<file path="src/rtl/uart_pkg.sv">
// Shared UART definitions: default frame geometry and FSM state codes, also used by the transmitter.
package uart_pkg;

    localparam int unsigned UART_OVERSAMPLE = 16;
    localparam int unsigned UART_DATA_BITS  = 8;

    typedef logic [2:0] uart_state_t;

    localparam uart_state_t ST_IDLE   = 3'd0;
    localparam uart_state_t ST_START  = 3'd1;
    localparam uart_state_t ST_DATA   = 3'd2;
    localparam uart_state_t ST_PARITY = 3'd3;
    localparam uart_state_t ST_STOP   = 3'd4;

endpackage

</file>
<file path="src/rtl/uart_rx_if.sv">
// Receiver-side signal bundle: tick and serial line in, received byte and status pulses out.
interface uart_rx_if #(
    parameter int unsigned DATA_BITS = uart_pkg::UART_DATA_BITS
) ();

    logic                 baud_tick;
    logic                 rx_in;
    logic [DATA_BITS-1:0] rx_data;
    logic                 rx_valid;
    logic                 rx_busy;
    logic                 frame_err;
    logic                 parity_err;

    modport master (
        output baud_tick, rx_in,
        input  rx_data, rx_valid, rx_busy, frame_err, parity_err
    );

    modport slave (
        input  baud_tick, rx_in,
        output rx_data, rx_valid, rx_busy, frame_err, parity_err
    );

endinterface

</file>
<file path="src/rtl/uart_rx_sync.sv">
// Two-flop synchronizer for the asynchronous serial line; resets to the idle (high) level.
module uart_rx_sync (
    input  logic clk,
    input  logic rst_n,
    input  logic d,
    output logic q
);

    logic meta_q;
    logic sync_q;

    always_ff @(posedge clk or negedge rst_n) begin
        if (!rst_n) begin
            meta_q <= 1'b1;
            sync_q <= 1'b1;
        end else begin
            meta_q <= d;
            sync_q <= meta_q;
        end
    end

    assign q = sync_q;

endmodule

</file>
<file path="src/rtl/uart_rx.sv">
// Oversampling UART receiver (start, LSB-first data, stop), centre-sampled on baud_tick.
// Define UART_RX_PARITY_EN to expect an even-parity bit between data and stop.
module uart_rx
    import uart_pkg::*;
#(
    parameter int unsigned OVERSAMPLE = UART_OVERSAMPLE,
    parameter int unsigned DATA_BITS  = UART_DATA_BITS
) (
    input logic      clk,
    input logic      rst_n,
    uart_rx_if.slave bus
);

    localparam int unsigned TW = $clog2(OVERSAMPLE);
    localparam int unsigned BW = $clog2(DATA_BITS + 1);

    localparam logic [TW-1:0] HALF_LAST = TW'(OVERSAMPLE / 2 - 1);
    localparam logic [TW-1:0] FULL_LAST = TW'(OVERSAMPLE - 1);
    localparam logic [BW-1:0] BIT_LAST  = BW'(DATA_BITS - 1);

    logic                 rx_s;
    uart_state_t          state_q, state_d;
    logic [TW-1:0]        tick_q, tick_d;
    logic [BW-1:0]        bit_q, bit_d;
    logic [DATA_BITS-1:0] shift_q, shift_d;
    logic [DATA_BITS-1:0] data_q, data_d;
    logic                 valid_q, valid_d;
    logic                 ferr_q, ferr_d;
    logic                 hold_q, hold_d;
    logic                 par_bad;

    uart_rx_sync u_sync (
        .clk   (clk),
        .rst_n (rst_n),
        .d     (bus.rx_in),
        .q     (rx_s)
    );

`ifdef UART_RX_PARITY_EN
    logic par_q, par_d;
    logic perr_q, perr_d;
    assign par_bad        = ^{shift_q, par_q};
    assign bus.parity_err = perr_q;
`else
    assign par_bad        = 1'b0;
    assign bus.parity_err = 1'b0;
`endif

    always_comb begin
        state_d = state_q;
        tick_d  = tick_q;
        bit_d   = bit_q;
        shift_d = shift_q;
        data_d  = data_q;
        valid_d = 1'b0;
        ferr_d  = 1'b0;
        // A break (line still low after a framing error) must end before a new start counts.
        hold_d  = hold_q & ~rx_s;
`ifdef UART_RX_PARITY_EN
        par_d   = par_q;
        perr_d  = 1'b0;
`endif
        unique case (state_q)
            ST_IDLE: begin
                tick_d = '0;
                bit_d  = '0;
                if (!rx_s && !hold_q) begin
                    state_d = ST_START;
                end
            end
            ST_START: begin
                if (bus.baud_tick) begin
                    tick_d = tick_q + 1'b1;
                    if (tick_q == HALF_LAST) begin
                        tick_d  = '0;
                        state_d = rx_s ? ST_IDLE : ST_DATA;
                    end
                end
            end
            ST_DATA: begin
                if (bus.baud_tick) begin
                    tick_d = tick_q + 1'b1;
                    if (tick_q == FULL_LAST) begin
                        tick_d  = '0;
                        shift_d = {rx_s, shift_q[DATA_BITS-1:1]};
                        bit_d   = bit_q + 1'b1;
                        if (bit_q == BIT_LAST) begin
`ifdef UART_RX_PARITY_EN
                            state_d = ST_PARITY;
`else
                            state_d = ST_STOP;
`endif
                        end
                    end
                end
            end
`ifdef UART_RX_PARITY_EN
            ST_PARITY: begin
                if (bus.baud_tick) begin
                    tick_d = tick_q + 1'b1;
                    if (tick_q == FULL_LAST) begin
                        tick_d  = '0;
                        par_d   = rx_s;
                        state_d = ST_STOP;
                    end
                end
            end
`endif
            ST_STOP: begin
                if (bus.baud_tick) begin
                    tick_d = tick_q + 1'b1;
                    if (tick_q == FULL_LAST) begin
                        tick_d  = '0;
                        state_d = ST_IDLE;
`ifdef UART_RX_PARITY_EN
                        perr_d  = par_bad;
`endif
                        if (!rx_s) begin
                            ferr_d = 1'b1;
                            hold_d = 1'b1;
                        end else if (!par_bad) begin
                            data_d  = shift_q;
                            valid_d = 1'b1;
                        end
                    end
                end
            end
            default: state_d = ST_IDLE;
        endcase
    end

    always_ff @(posedge clk or negedge rst_n) begin
        if (!rst_n) begin
            state_q <= ST_IDLE;
            tick_q  <= '0;
            bit_q   <= '0;
            shift_q <= '0;
            data_q  <= '0;
            valid_q <= 1'b0;
            ferr_q  <= 1'b0;
            hold_q  <= 1'b0;
        end else begin
            state_q <= state_d;
            tick_q  <= tick_d;
            bit_q   <= bit_d;
            shift_q <= shift_d;
            data_q  <= data_d;
            valid_q <= valid_d;
            ferr_q  <= ferr_d;
            hold_q  <= hold_d;
        end
    end

`ifdef UART_RX_PARITY_EN
    always_ff @(posedge clk or negedge rst_n) begin
        if (!rst_n) begin
            par_q  <= 1'b0;
            perr_q <= 1'b0;
        end else begin
            par_q  <= par_d;
            perr_q <= perr_d;
        end
    end
`endif

    assign bus.rx_data   = data_q;
    assign bus.rx_valid  = valid_q;
    assign bus.frame_err = ferr_q;
    assign bus.rx_busy   = (state_q != ST_IDLE);

endmodule

</file>
<file path="src/flat_wrapper.sv">
// flat-port wrapper written by rule: the top's interface ports become plain ports
module uart_rx_flat import uart_pkg::*;
#(
    parameter int unsigned OVERSAMPLE = UART_OVERSAMPLE,
    parameter int unsigned DATA_BITS  = UART_DATA_BITS
)
  (clk, rst_n, bus_baud_tick, bus_rx_in, bus_rx_data, bus_rx_valid, bus_rx_busy, bus_frame_err, bus_parity_err);
  uart_rx_if #(.DATA_BITS(DATA_BITS)) bus_i ();
  input logic clk;
  input logic rst_n;
  input wire logic [$bits(bus_i.baud_tick)-1:0] bus_baud_tick;
  input wire logic [$bits(bus_i.rx_in)-1:0] bus_rx_in;
  output wire logic [$bits(bus_i.rx_data)-1:0] bus_rx_data;
  output wire logic [$bits(bus_i.rx_valid)-1:0] bus_rx_valid;
  output wire logic [$bits(bus_i.rx_busy)-1:0] bus_rx_busy;
  output wire logic [$bits(bus_i.frame_err)-1:0] bus_frame_err;
  output wire logic [$bits(bus_i.parity_err)-1:0] bus_parity_err;
  assign bus_i.baud_tick = bus_baud_tick;
  assign bus_i.rx_in = bus_rx_in;
  assign bus_rx_data = bus_i.rx_data;
  assign bus_rx_valid = bus_i.rx_valid;
  assign bus_rx_busy = bus_i.rx_busy;
  assign bus_frame_err = bus_i.frame_err;
  assign bus_parity_err = bus_i.parity_err;
  uart_rx #(.OVERSAMPLE(OVERSAMPLE), .DATA_BITS(DATA_BITS)) u_core (.clk(clk), .rst_n(rst_n), .bus(bus_i));
endmodule
</file>
<file path="config.mk">
export PLATFORM = ihp-sg13g2
export DESIGN_NAME = uart_rx_flat
export DESIGN_NICKNAME = d
export VERILOG_FILES = /design/src/rtl/uart_pkg.sv /design/src/rtl/uart_rx_if.sv /design/src/rtl/uart_rx_sync.sv /design/src/rtl/uart_rx.sv /design/src/flat_wrapper.sv
export SDC_FILE = /design/constraint.sdc
export NUM_CORES = 1
export LEC_CHECK = 0
export BUFFER_PORTS_ARGS = -buffer_cell sg13g2_buf_2
export CAP_MARGIN = 15
export CORE_MARGIN = 18
export CORE_UTILIZATION = 61
export CTS_BUF_LIST = sg13g2_buf_8 sg13g2_buf_16
export DETAILED_ROUTE_END_ITERATION = 8
export GPL_ROUTABILITY_DRIVEN = 0
export GPL_TIMING_DRIVEN = 0
export PLACE_DENSITY = 0.85
export SYNTH_ARGS = -nofsm -noshare
export SYNTH_HDL_FRONTEND = slang
export SYNTH_SLANG_ARGS = --single-unit
</file>
<file path="constraint.sdc">
create_clock -name clk -period 2 [get_ports clk]
set_input_delay 0.3 -clock clk [delete_from_list [all_inputs] [get_ports clk]]
set_output_delay 0.3 -clock clk [all_outputs]
set_load 0.005 [all_outputs]
</file>
* Word level (Yosys, flattened, before mapping)
Index checks and enable logic that the tools add are counted.
Word-level totals: bits in registers 32, input port bits 4, output and inout bits 12, word-level logic and storage cells 72
Operators by class: add/sub/neg operators 2, equality and inequality tests 15, mux-type cells 30, bitwise gates (word level) 2, reduce and logical (&&, ||, !) cells 13
Operators with widths (count):
- 2-to-1 mux 3 bit | 8
- 2-to-1 mux 4 bit | 6
- 2-to-1 mux 1 bit | 12
- inequality test 2 x 1 -> 1 bit, second input constant | 6
- case mux 3 bit (4 select lines) | 1
- case mux 4 bit (3 select lines) | 1
- AND reduction 3 bit | 3
- adder 4 x 1 -> 4 bit, second input constant | 2
- equality test 4 x 3 -> 1 bit, second input constant | 2
- case mux 4 bit (2 select lines) | 1
- AND reduction 8 bit | 1
- inequality test 2 bit, second input constant | 3
- nonzero test 3 bit | 2
- equality test 4 bit, second input constant | 1
- AND reduction 4 bit | 1
- equality test 3 x 1 -> 1 bit, second input constant | 1
- equality test 3 x 2 -> 1 bit, second input constant | 1
- equality test 3 bit, second input constant | 1
- zero test 3 bit | 1
- zero test 1 bit | 2
- 2-to-1 mux 2 bit | 1
- nonzero test 2 bit | 1
- OR reduction 2 bit | 1
- AND 1 bit | 1
- 2 further kinds | 2

* Longest topological paths before layout
Gate-level depths: netlist of run 1.
depth after elaboration 6, mapped depth 6, mapped depth without buffers 4

* Hierarchy
From an unflattened synthesis of run 1, not the netlist that was laid out.
Second synthesis, totals: cell total of the unflattened synthesis 133, area total of the unflattened synthesis 2670.8 um^2
By module, submodules not included:
- uart_rx | times used 1, cells an instance 129, area each 2558.3 um^2, sequential area each 1469.7 um^2
- uart_rx_sync | times used 1, cells an instance 4, area each 112.5 um^2, sequential area each 98.0 um^2

* Worst setup path before layout of run 1
Ideal clock, no wire load.
path kind in2reg, start point input bus_baud_tick, end point register u_core.data_q[1] (netlist: u_core.bus.rx_data[1]), library setup time 122 ps, arrival 1062 ps, required time 1878 ps, setup slack 817 ps, stages on the path 6, buffers on the path 2, cells stage by stage and4_1 buf_2 and4_1 nor2b_2 buf_8 mux2_1
On the way: longest elaborated chain between the ends 1
RTL lines:
- start: declaration | line flat_wrapper.sv:11 | input wire logic [$bits(bus_i.baud_tick)-1:0] bus_baud_tick;
- AND reduction 4 bit (no source line)
- end signal: assignment | line uart_rx.sv:147 | data_q <= data_d;
- end: declaration | line uart_rx.sv:26 | logic [DATA_BITS-1:0] data_q, data_d;
Every way passes these cells. A chain may end at the register's enable or synchronous reset.

* Worst setup path in the final report of run 1
start point input bus_baud_tick, end point register u_core.data_q[4] (netlist: u_core.bus.rx_data[4])
Same word-level chain as after synthesis.

==> results.md, run 1 <==
Run status:
- The run finished with clean final reports.

Global route:
- The combined global-route utilization of all metal layers is 6.22%.
- Entering global routing, the biggest net connects 9 pins.
- The wire length of the first global-routing pass is 7060 um.
- The number of antenna violations at the first check in global routing is 0.
- The number of global-route vias before repair came to 1148.
- After global routing the overflow that remains totals 0.

Finish:
- The area added between synthesis and finish is 16.0%.
- Of the cells placed in the final design, the portion with a size suffix greater than 1 is 17.2%.
- The repair_antennas step left the layout with diodes totalling 0.
- After the last flow step, the layout net total stands at 180.
- The most frequent standard cell in the layout excluding fill and tap cells is sg13g2_dfrbpq_1.
- Measured on the finished design, the core utilization comes to 74.0%.
- The top cell types in the final layout, fill and taps aside, are sg13g2_dfrbpq_1 (32), sg13g2_buf_1 (18), sg13g2_buf_2 (17), sg13g2_mux2_1 (17), sg13g2_o21ai_1 (13).

Power and ir drop:
- Per report_power, the clock group accounts for 26.1% of the total.
- The internal power contribution is 1.51 mW.
- The sequential group share of total power is 59.5%.
- The power per unit of standard cell area is 605 nW/um2.
- The maximum vdd drop is 5.40 mV.
- Summed over all cells, the static leakage comes to 90.7 nW.
- The share of total power dissipated in combinational logic is 14.4%.
- The switching power as a share of total power is 20.8%.
- The switching power is 0.396 mW.

Clock tree:
- The number of H-tree levels is 3.
- The number of clock buffers inserted by TritonCTS is 9.
- Post-CTS repair changed the size of 0 cells.
- Hold repair after CTS inserted 0 buffers.
- The clock insertion delay at the later pin of the skew report is 0.16 ns.
- The total number of clock tree sinks is 32.
- Clock-pin slew was measured on the worst setup and hold paths at 0.02 ns.
- The root buffer selected by CTS is sg13g2_buf_8.
- Counting along the longest clock path gives a buffer depth of 2.
- TritonCTS built the clock tree.
- The setup fix buffers added after clock tree synthesis is 0.

Timing:
- The minimum clock period is 1.45 ns.
- For the pin with the worst max-slew slack, the measured transition is 0.244 ns.
- Setup repair after global routing left no endpoint under its margin.
- For the final database, setup skew stands at 0.00146 ns.
- For this run, the top clock speed supported by timing is 692 MHz.
- The number of hold violations in the final report was 0.
- The max-fanout violation count came to 0.
- The final cycle utilization of the critical path is 72.3%.
- Adding up every negative setup slack in the final design gives 0 ns.
- The setup violation total in the final timing report is 0.
- The worst max-slew margin expressed relative to the limit is 90.3%.
- The total count of max-transition violations in the final report is 0.

Setup path:
- The nature of the critical path startpoint is a primary input.
- The number of buffers and inverters on the critical path is 4.
- On the worst path, the slowest cell contributes a delay of 0.22 ns.
- In this run the critical register-to-register path is launched from u_core.tick_q[0].
- The endpoint of the most critical register-to-register path is u_core.bus.rx_data[4].
- The type of destination of the critical path is a flop.
- Traced cell by cell, the critical path runs through buf_2 -> and4_1 -> buf_2 -> and4_1 -> nor2b_2 -> buf_8 -> buf_1 -> mux2_1.
- In this design, the largest share of critical-path delay is due to simple AND/OR/NAND/NOR gates.
- The critical path class is in -> reg.
- On the critical path, the stage with the largest delay is an instance of sg13g2_mux2_1.
- Setup slack on the worst reg-to-reg path comes out at 0.56 ns.
- Measured in cells, the most critical reg-to-reg path has a length of 7.
- Data on the critical path is required at its endpoint by 2.04 ns.
- STA puts the critical path data arrival time at 1.49 ns.
- The highest fanout seen on the critical path is 8.

Synth:
- For this run, the register share of the synthesized area comes to 57.7%.
- The netlist uses 26 different library cells.
- For this run, the number of Yosys warnings is 1.
- Among all flip-flop cells after synthesis, the most frequent one is sg13g2_dfrbpq_1.
- The flop and latch count out of synthesis is 32.
- The net count after synthesis is 142.
- The synthesized area per cell is 19.7 um2.
- In this run the cell area of the synthesized design comes to 2720 um2.
- Synthesis produced a netlist whose cell count is 138.

Drt:
- The overall via count from detail_route is 1167.
- In the routed design, unresolved DRC markers number 0.
- Dividing the detail-routed via count by the number of cells gives 6.71.
- Wire segments on Metal4 add up to 182 um in the final route.
- Before antenna repair, the detailed router went through 4 iterations.
- The violation count after the first detailed-routing iteration is 97.
- After detailed routing, the Metal3 layer carries 1730 um of wire.
- The final routed wire length divided by cell count is 24.8 um.
- The wire length on Metal2 is 2410 um.
- The detail route stage leaves a number of antenna-violating nets equal to 0.
- The final routed wirelength across all metal layers is 4320 um.

Die:
- The design received a total of 0 well taps at floorplan.
- For this configuration, the core starts out at a cell density of 63.8%.
- The boundary pin count is 16.
- The die is 103 um wide.
- The die covers 10600 um2.
- The number of standard-cell rows in the floorplan is 17.
- The core region area is 4260 um2.
- The die extent in y is 103 um.

Hold path:
- The startpoint of the lowest-slack hold path is u_core.u_sync.meta_q.
- For hold timing, the worst endpoint is u_core.u_sync.q.
- The number of cells on the worst hold path is 0.
- The class of the tightest hold or removal check is reg -> reg.

Run:
- The max-capacitance violation count is 0.

Place:
- Input and output buffers added on the ports amount to 14.
- Summed over all nets, the half-perimeter wirelength after detailed placement is 3270 um.
[metrics by stage]
step                instance area [um2]  hold WS (ns)  total power, mW  setup WS [ns]  std cells
global route                       3150         0.199             1.99          0.461        174
global placement                   2840         0.184             1.38          0.659        152
CTS                                3150         0.193             1.91          0.560        174
detailed placement                 2940         0.186             1.41          0.387        165
floorplan                          2720         0.184             1.31          0.817        138
finish                             3150         0.191             1.91          0.555        174
[logic make-up after synthesis]
kind of cell,count (synthesis),synth area share (%)
muxes,17,11.4
and+or+nand+nor,45,16.2
other,1,0.267
buffers and inverters,18,5.01
AOI/OAI and AO/OA,25,9.49
DFF,32,57.7
[final cells by class]
type                       count  area (um2)
fill                         187        1110
buffer                         9        87.1
timing repair buffer          27         221
sequential                    32        1570
clock buffer                   9         212
multi-input combinational     87        1010
tie                            1        7.26
inverter                       9        49.0
[synth_stat cells, types with 2 or more instances]
cell type | number | area (um2)
sg13g2_a21o_1 | 4 | 50.8
sg13g2_a21oi_1 | 5 | 45.4
sg13g2_a221oi_1 | 3 | 43.5
sg13g2_and3_1 | 2 | 25.4
sg13g2_and4_1 | 4 | 58.1
sg13g2_buf_1 | 5 | 36.3
sg13g2_buf_2 | 3 | 27.2
sg13g2_dfrbpq_1 | 32 | 1570
sg13g2_inv_1 | 9 | 49.0
sg13g2_mux2_1 | 17 | 308
sg13g2_nand2_1 | 10 | 72.6
sg13g2_nand3_1 | 12 | 109
sg13g2_nand3b_1 | 2 | 25.4
sg13g2_nand4_1 | 3 | 32.7
sg13g2_nor2_1 | 4 | 29.0
sg13g2_o21ai_1 | 13 | 118
[routing by layer]
layer   vias up  part of all wire [%]  global-route usage, %
Metal5        -                     0                      0
Metal1      592                     -                      -
Metal4        0                   4.2                      0
Metal2      540                    56                   18.2
Metal3       35                    40                   8.12
[worst register-to-register path, delay by kind of cell, from the launching register on]
| family | cells | stage delay (ns) |
|---|---|---|
| simple gates | 3 | 0.49 |
| buf+inv | 3 | 0.38 |
| flops | 1 | 0.23 |
| mux | 1 | 0.22 |
[worst max path at each step]
stage,to,start,cells after the start,slack (ns)
2_1_floorplan,u_core.bus.rx_data[1],bus_baud_tick,6,0.82
3_3_place_gp,u_core.bus.rx_data[1],bus_baud_tick,7,0.66
3_5_place_dp,u_core.bus.rx_data[4],bus_baud_tick,8,0.39
4_1_cts,u_core.bus.rx_data[4],bus_baud_tick,8,0.56
5_1_grt,u_core.bus.rx_data[4],u_core.tick_q[0],7,0.46
6_report,u_core.bus.rx_data[4],bus_baud_tick,8,0.55
[power groups by stage]
stage	Combinational, mW	Sequential (mW)	Clock (mW)
floorplan	0.198	1.12	0
global placement	0.243	1.13	0
detailed placement	0.272	1.14	0
CTS	0.273	1.13	0.505
global route	0.307	1.15	0.532
finish	0.275	1.13	0.497
[registers in the layout (all words and copies together) (netlist names)]
signal	count
u_core.shift_q	8
u_core.bus.rx_data	8
u_core.u_sync.q	1
u_core.tick_q	4
u_core.u_sync.meta_q	1
u_core.bit_q	4
u_core.bus.frame_err	1
u_core.bus.rx_valid	1
u_core.hold_q	1
u_core.state_q	3
Power figures use the tool's default switching activity.
==> run 2: changes to the inputs <==
CORE_UTILIZATION = 57   (was 61)
PLACE_DENSITY = 0.8   (was 0.85)
clock period = 1.4 ns   (was 2 ns; I/O delays follow)
==> run 2 against run 1 <==
Effect of this change: design area is essentially flat; hold slack lost 0.042 ns; power grew 43%; register-to-register slack lost 0.48 ns; sequential share of layout area is essentially flat; sequential power grew 43%; via count shrank 0.34%; sequential cell count is the same; critical path depth shrank 1; clock power grew 43%.
==> results.md, run 2 (synthesis gave the netlist of run 1 again) <==
Run status:
- The flow ran to the end, and the final reports show no timing, DRC or antenna violations.

Global route:
- The sum of overflow across all layers after global routing came to 0 (unchanged).
- The largest net degree at the start of global routing is 9 (unchanged).
- The combined global-route utilization of all metal layers came to 6.70% (+0.47 points).
- The wire length of the first global-routing pass was 7650 um (+8.5%).
- The number of antenna violations at the first check in global routing is 0 (unchanged).
- The number of global-route vias before repair came to 1213 (+5.7%).

Clock tree:
- The setup fix buffers added after clock tree synthesis is 0 (unchanged).
- The clock insertion delay at the later pin of the skew report is 0.16 ns (about the same).
- The number of clock buffers inserted by TritonCTS was 9 (unchanged).
- The total number of clock tree sinks was 32 (unchanged).
- Clock tree synthesis selected as its root buffer the cell sg13g2_buf_8.
- TritonCTS built the clock tree.
- The number of H-tree levels is 3 (unchanged).
- The deepest clock path buffer count is 2 (unchanged).
- The post-CTS clock slew at the launch and capture registers of the worst setup and hold paths is 0.02 ns (about the same).
- The post-cts gate resize count is 1 (+1).
- The number of hold buffers added after cts is 0 (unchanged).

Timing:
- The pin slew with the least headroom to its limit is 0.230 ns (-0.0146 ns).
- The setup violation total in the final timing report came to 0 (unchanged).
- The minimum clock period is 1.32 ns.
- Setup repair after global routing left no endpoint under its margin.
- Static timing analysis puts the maximum clock frequency at 757 MHz.
- The worst max-slew margin expressed relative to the limit is 90.8% (+0.58 points).
- The max-fanout violation count is 0 (unchanged).
- The clock skew after layout is 0.00208 ns (+0.000626 ns).
- The total negative slack is 0 ns (unchanged).
- The final setup slack of the worst path is 0.0787 ns (-0.476 ns).
- The number of hold violations in the final report is 0 (unchanged).
- The final cycle utilization of the critical path is 94.4%.
- The total count of max-transition violations in the final report is 0 (unchanged).

Finish:
- The share of layout cells above drive strength 1 is 18.5% (+1.3 points).
- The area added between synthesis and finish came to 16.0% (about the same).
- The number of inserted diodes was 0 (unchanged).
- In the layout the commonest cells are sg13g2_dfrbpq_1 (32), sg13g2_buf_2 (18), sg13g2_mux2_1 (17), sg13g2_buf_1 (15), sg13g2_o21ai_1 (13).
- The library cell used most frequently in the layout, excluding fill and tap cells, is sg13g2_dfrbpq_1.
- The layout net count was 179 (-0.56%).
- The final standard cell utilization of the core is 67.5% (-6.5 points).
- The count of placed standard cells in the final layout, fillers left out came to 173 (-0.57%).

Drt:
- The via density per instance was 6.72 (+0.23%).
- The violation count after the first detailed-routing iteration was 103 (+6.2%).
- The number of iterations in the first detailed-routing pass came to 4 (unchanged).
- The count of antenna-violating nets left after detailed routing came to 0 (unchanged).
- The DRC violation count after routing is 0 (unchanged).
- The overall via count from detail_route is 1163 (-0.34%).
- The final routed wirelength across all metal layers is 4530 um (+4.8%).
- The final routed wire length divided by cell count is 26.2 um (+5.4%).

Setup path:
- The required time at the endpoint of the critical path is 1.45 ns (-0.59 ns).
- The highest fanout seen on the critical path is 8 (unchanged).
- The critical path class is reg -> reg.
- STA classifies the critical path endpoint as a flop.
- The arrival time at the worst endpoint is 1.37 ns (-0.12 ns).
- The worst setup path is launched from a flop.

Power and ir drop:
- The maximum vdd drop is 4.67 mV (-13%).
- The power per unit of standard cell area came to 866 nW/um2 (+43%).
- The static leakage power is 116 nW (+28%).
- The total power after layout is 2.73 mW (+43%).

Die:
- The boundary pin count is 16 (unchanged).
- The core region area came to 4670 um2 (+9.7%).
- The horizontal die dimension was 105 um (+2.2%).
- The number of standard-cell rows in the floorplan is 18 (+1).
- The total number of tap cells was 0 (unchanged).
- The die extent in y is 105 um (+2.2%).
- The full die area was 11000 um2 (+4.5%).
- The effective utilization at floorplan came to 58.2% (-5.7 points).

Place:
- The setup slack after placement is -0.142 ns (-0.528 ns).
- The HPWL after detailed placement is 3380 um (+3.3%).
- The port buffer count is 14 (unchanged).
- The number of placed instances with taps included is 164 (-0.61%).

Run:
- The max-capacitance violation count came to 0 (unchanged).

Hold path:
- In this run the worst hold path is classified as in -> reg.
## run 2: cell count changes in the layout (fill, tap and decap cells not counted)
cell	change
sg13g2_buf_1	-3
sg13g2_buf_2	+1
sg13g2_buf_4	+1
## run 2: worst paths after layout
| kind | from | end | slack (ns) | cells past startpoint |
|---|---|---|---|---|
| setup / recovery | u_core.tick_q[1] | u_core.bus.rx_data[6] | 0.08 | 7 |
| hold / removal | bus_rx_in | u_core.u_sync.meta_q | 0.15 | 2 |
| setup reg to reg | u_core.tick_q[1] | u_core.bus.rx_data[6] | 0.08 | 7 |
| hold reg to reg | u_core.u_sync.meta_q | u_core.u_sync.q | 0.19 | 0 |
| max in group asynchronous | rst_n | u_core.hold_q | 0.49 | 4 |
| min in group asynchronous | rst_n | u_core.tick_q[3] | 0.37 | 2 |
## run 2: per-layer routing
| metal | vias up | wire length (um) | track usage, % |
|---|---|---|---|
| Metal1 | 585 | - | - |
| Metal2 | 522 | 2350 | 17.9 |
| Metal3 | 56 | 1910 | 9.85 |
| Metal4 | 0 | 267 | 0.135 |
| Metal5 | - | 0 | 0 |
## run 2: critical path: stages (launching register included)
cell and delay, ns:
sg13g2_dfrbpq_1 0.22, sg13g2_and4_1 0.17, sg13g2_buf_2 0.10, sg13g2_and4_1 0.20, sg13g2_nor2b_2 0.14, sg13g2_buf_8 0.08
sg13g2_buf_4 0.12, sg13g2_mux2_1 0.17
## run 2: where the power goes
group          internal (mW)  switching, mW
Clock                  0.470          0.240
Sequential              1.51          0.102
Combinational          0.175          0.229
## run 2: layout make-up
type / count / area [um2]
Sequential cell: 32 / 1570
Buffer: 9 / 87.1
Clock buffer: 9 / 212
Inverter: 9 / 49.0
Timing Repair Buffer: 26 / 223
Fill cell: 222 / 1520
Tie cell: 1 / 7.26
Multi-Input combinational cell: 87 / 1010
## run 2: per-stage QoR
step	instance area [um2]	hold WS, ns
after global placement	2840	0.185
after CTS	3140	0.142
after detailed placement	2930	0.184
after global routing	3150	0.147
final	3150	0.149
after floorplan	2720	0.184
==> run 3: changes to the inputs <==
CORE_UTILIZATION = 45   (was 57)
PLACE_DENSITY = 0.65   (was 0.8)
RECOVER_POWER = 25   (was default)
==> run 3 against run 2 <==
Effect of this change: global-route usage fell by 1.4 points; first-iteration DRC count fell by 0.97%; routed wire length fell by 3.3%; largest power group unchanged.
==> results.md, run 3 (synthesis gave the netlist of run 1 again) <==
Run status:
- The flow ran to the end, and the final reports show no timing, DRC or antenna violations.

Setup path:
- Walking the worst path, the cells encountered are and4_1 -> buf_2 -> and4_1 -> nor2b_2 -> buf_8 -> buf_4 -> mux2_1.
- The required time at the endpoint of the critical path was 1.45 ns (about the same).
- The arrival time at the worst endpoint is 1.36 ns (about the same).
- STA classifies the critical path startpoint as a flop.
- Counting stages on the worst path, the most repeated cell is sg13g2_and4_1.
- The cell with the largest stage delay on the worst path is sg13g2_dfrbpq_1.
- The delay of the slowest critical-path stage is 0.23 ns (about the same).
- The reg-to-reg setup timing slack is 0.09 ns (about the same).
- The critical path is of the reg -> reg type.
- The startpoint identified for the worst register-to-register timing path is u_core.tick_q[0].
- The count of cells along the worst register-to-register path is 7 (unchanged).
- The highest fanout seen on the critical path is 8 (unchanged).
- The endpoint of the most critical register-to-register path is u_core.bus.rx_data[7].
- The worst setup path is captured at a flop.

Clock tree:
- The post-CTS clock slew at the launch and capture registers of the worst setup and hold paths is 0.02 ns (about the same).
- The tree is rooted in a sg13g2_buf_8.
- The total number of clock tree sinks was 32 (unchanged).
- The clock insertion delay at the later pin of the skew report came to 0.17 ns (about the same).
- TritonCTS built the clock tree.
- The number of H-tree levels is 3 (unchanged).
- The number of clock buffers inserted by TritonCTS is 9 (unchanged).
- The number of hold buffers added after cts is 0 (unchanged).
- The deepest clock path buffer count is 2 (unchanged).

Die:
- The core region area came to 5840 um2 (+25%).
- The number of standard-cell rows in the floorplan is 20 (+2).
- The effective utilization at floorplan is 46.5% (-12 points).
- The total number of tap cells is 0 (unchanged).
- The die extent in y is 114 um (+8.2%).
- The horizontal die dimension is 114 um (+8.2%).
- The boundary pin count is 16 (unchanged).
- The full die area is 12900 um2 (+17%).

Hold path:
- The class of the tightest hold or removal check is in -> reg.
- The endpoint of the worst hold path is u_core.u_sync.meta_q.
- The worst hold path begins at bus_rx_in.
- The number of cells on the worst hold path is 2 (unchanged).

Run:
- The max-capacitance violation count came to 0 (unchanged).

Power and ir drop:
- The maximum vdd drop is 5.93 mV (+27%).
- The static leakage power is 188 nW (+62%).
- The total power after layout is 2.73 mW (about the same).
- The power per unit of standard cell area came to 869 nW/um2 (+0.31%).

Timing:
- The worst max-slew margin expressed relative to the limit is 90.5% (-0.30 points).
- The pin slew with the least headroom to its limit is 0.237 ns (+0.00740 ns).
- The max-fanout violation count was 0 (unchanged).
- The number of hold violations in the final report is 0 (unchanged).
- The final cycle utilization of the critical path is 93.8% (-0.56 points).
- The clock skew after layout was 0.00270 ns (+0.000617 ns).
- The minimum clock period came to 1.31 ns (-0.00784 ns).
- The setup violation total in the final timing report is 0 (unchanged).
- The maximum frequency from static timing analysis is 761 MHz (+0.60%).
- Setup repair after global routing left no endpoint under its margin.
- The total count of max-transition violations in the final report came to 0 (unchanged).

Drt:
- The overall via count from detail_route is 1147 (-1.4%).
- The DRC violation count after routing was 0 (unchanged).
- The wire length on Metal2 is 2220 um (-5.8%).
- The routed wire length on Metal4 is 194 um (-27%).
- The violation count after the first detailed-routing iteration is 102 (-0.97%).
- The highest layer touched by signal routing is Metal4.
- The via density per instance is 6.63 (-1.4%).
- The Metal3 wire length is 1970 um (+3.3%).
- The count of antenna-violating nets left after detailed routing is 0 (unchanged).
- The final routed wire length divided by cell count came to 25.3 um (-3.3%).
- The number of iterations in the first detailed-routing pass is 4 (unchanged).
- The final routed wirelength across all metal layers was 4380 um (-3.3%).

Global route:
- The wire length of the first global-routing pass is 7240 um (-5.4%).
- The number of antenna violations at the first check in global routing is 0 (unchanged).
- The largest net degree at the start of global routing is 9 (unchanged).
- The number of global-route vias before repair is 1163 (-4.1%).
- The sum of overflow across all layers after global routing is 0 (unchanged).
- The combined global-route utilization of all metal layers is 5.32% (-1.4 points).

Finish:
- The post-route cell area is 3140 um2 (-0.29%).
- The count of placed standard cells in the final layout, fillers left out is 173 (unchanged).
- The layout net count is 179 (unchanged).
- The final standard cell utilization of the core is 53.8% (-14 points).
- The most frequent standard cell in the layout excluding fill and tap cells is sg13g2_dfrbpq_1.
- The top cell types in the final layout, fill and taps aside, are sg13g2_dfrbpq_1 (32), sg13g2_buf_1 (20), sg13g2_mux2_1 (17), sg13g2_buf_2 (13), sg13g2_o21ai_1 (13).
- From synthesis to final layout, the design area changed by 15.7%.
- The number of inserted diodes is 0 (unchanged).
- The share of layout cells above drive strength 1 is 15.6% (-2.9 points).

Place:
- The HPWL after detailed placement is 3310 um (-2.1%).
- The total cell area at the placement stage is 2930 um2 (unchanged).
- The number of placed instances with taps included was 164 (unchanged).
- The port buffer count is 14 (unchanged).
[run 3: worst max path at each step]
stage,start,endpoint,slack [ns],depth (start not counted)
6_report,u_core.tick_q[0],u_core.bus.rx_data[7],0.09,7
5_1_grt,u_core.tick_q[0],u_core.bus.rx_data[7],0.01,7
4_1_cts,u_core.tick_q[0],u_core.bus.rx_data[7],0.05,7
3_5_place_dp,bus_baud_tick,u_core.bus.rx_data[7],-0.14,8
3_3_place_gp,bus_baud_tick,u_core.bus.rx_data[7],0.14,7
2_1_floorplan,bus_baud_tick,u_core.bus.rx_data[1],0.31,6
[run 3: power by group]
part / internal [mW] / switching, mW / total [mW]
logic: 0.175 / 0.223 / 0.399
clock network: 0.470 / 0.245 / 0.715
registers: 1.51 / 0.103 / 1.62
total: 2.16 / 0.571 / 2.73
[run 3: routing by layer]
layer	global-route usage (%)	up-vias
Metal1	-	585
Metal2	13.3	520
Metal5	0	-
Metal4	0.0753	0
Metal3	8.48	42
[run 3: layout make-up]
cell class,count,area (um2)
fill,314,2700
sequential,32,1570
multi-input combinational,87,1010
timing repair buffer,26,214
clock buffer,9,212
buffer,9,87.1
inverter,9,49.0
tie,1,7.26
[run 3: worst max-delay path: cells and delay by family, from the launching register on]
| family | cells | cell delay, ns |
|---|---|---|
| multiplexers | 1 | 0.17 |
| buffers and inverters | 3 | 0.32 |
| flip-flops | 1 | 0.23 |
| AND/OR/NAND/NOR | 3 | 0.49 |
[run 3: per-stage QoR]
step | hold slack, ns | setup TNS [ns] | worst slack (ns)
2_1_floorplan | 0.184 | 0 | 0.307
6_report | 0.149 | 0 | 0.0865
3_3_place_gp | 0.184 | 0 | 0.137
3_5_place_dp | 0.186 | -1.01 | -0.138
5_1_grt | 0.139 | 0 | 0.0111
4_1_cts | 0.142 | 0 | 0.0481
[run 3: what timing repair did]
item / in CTS / in global routing
resized for setup: 1 / 2
setup endpoints to repair: 8 / 15
setup buffers: 0 / 0
pin swaps: 0 / 1
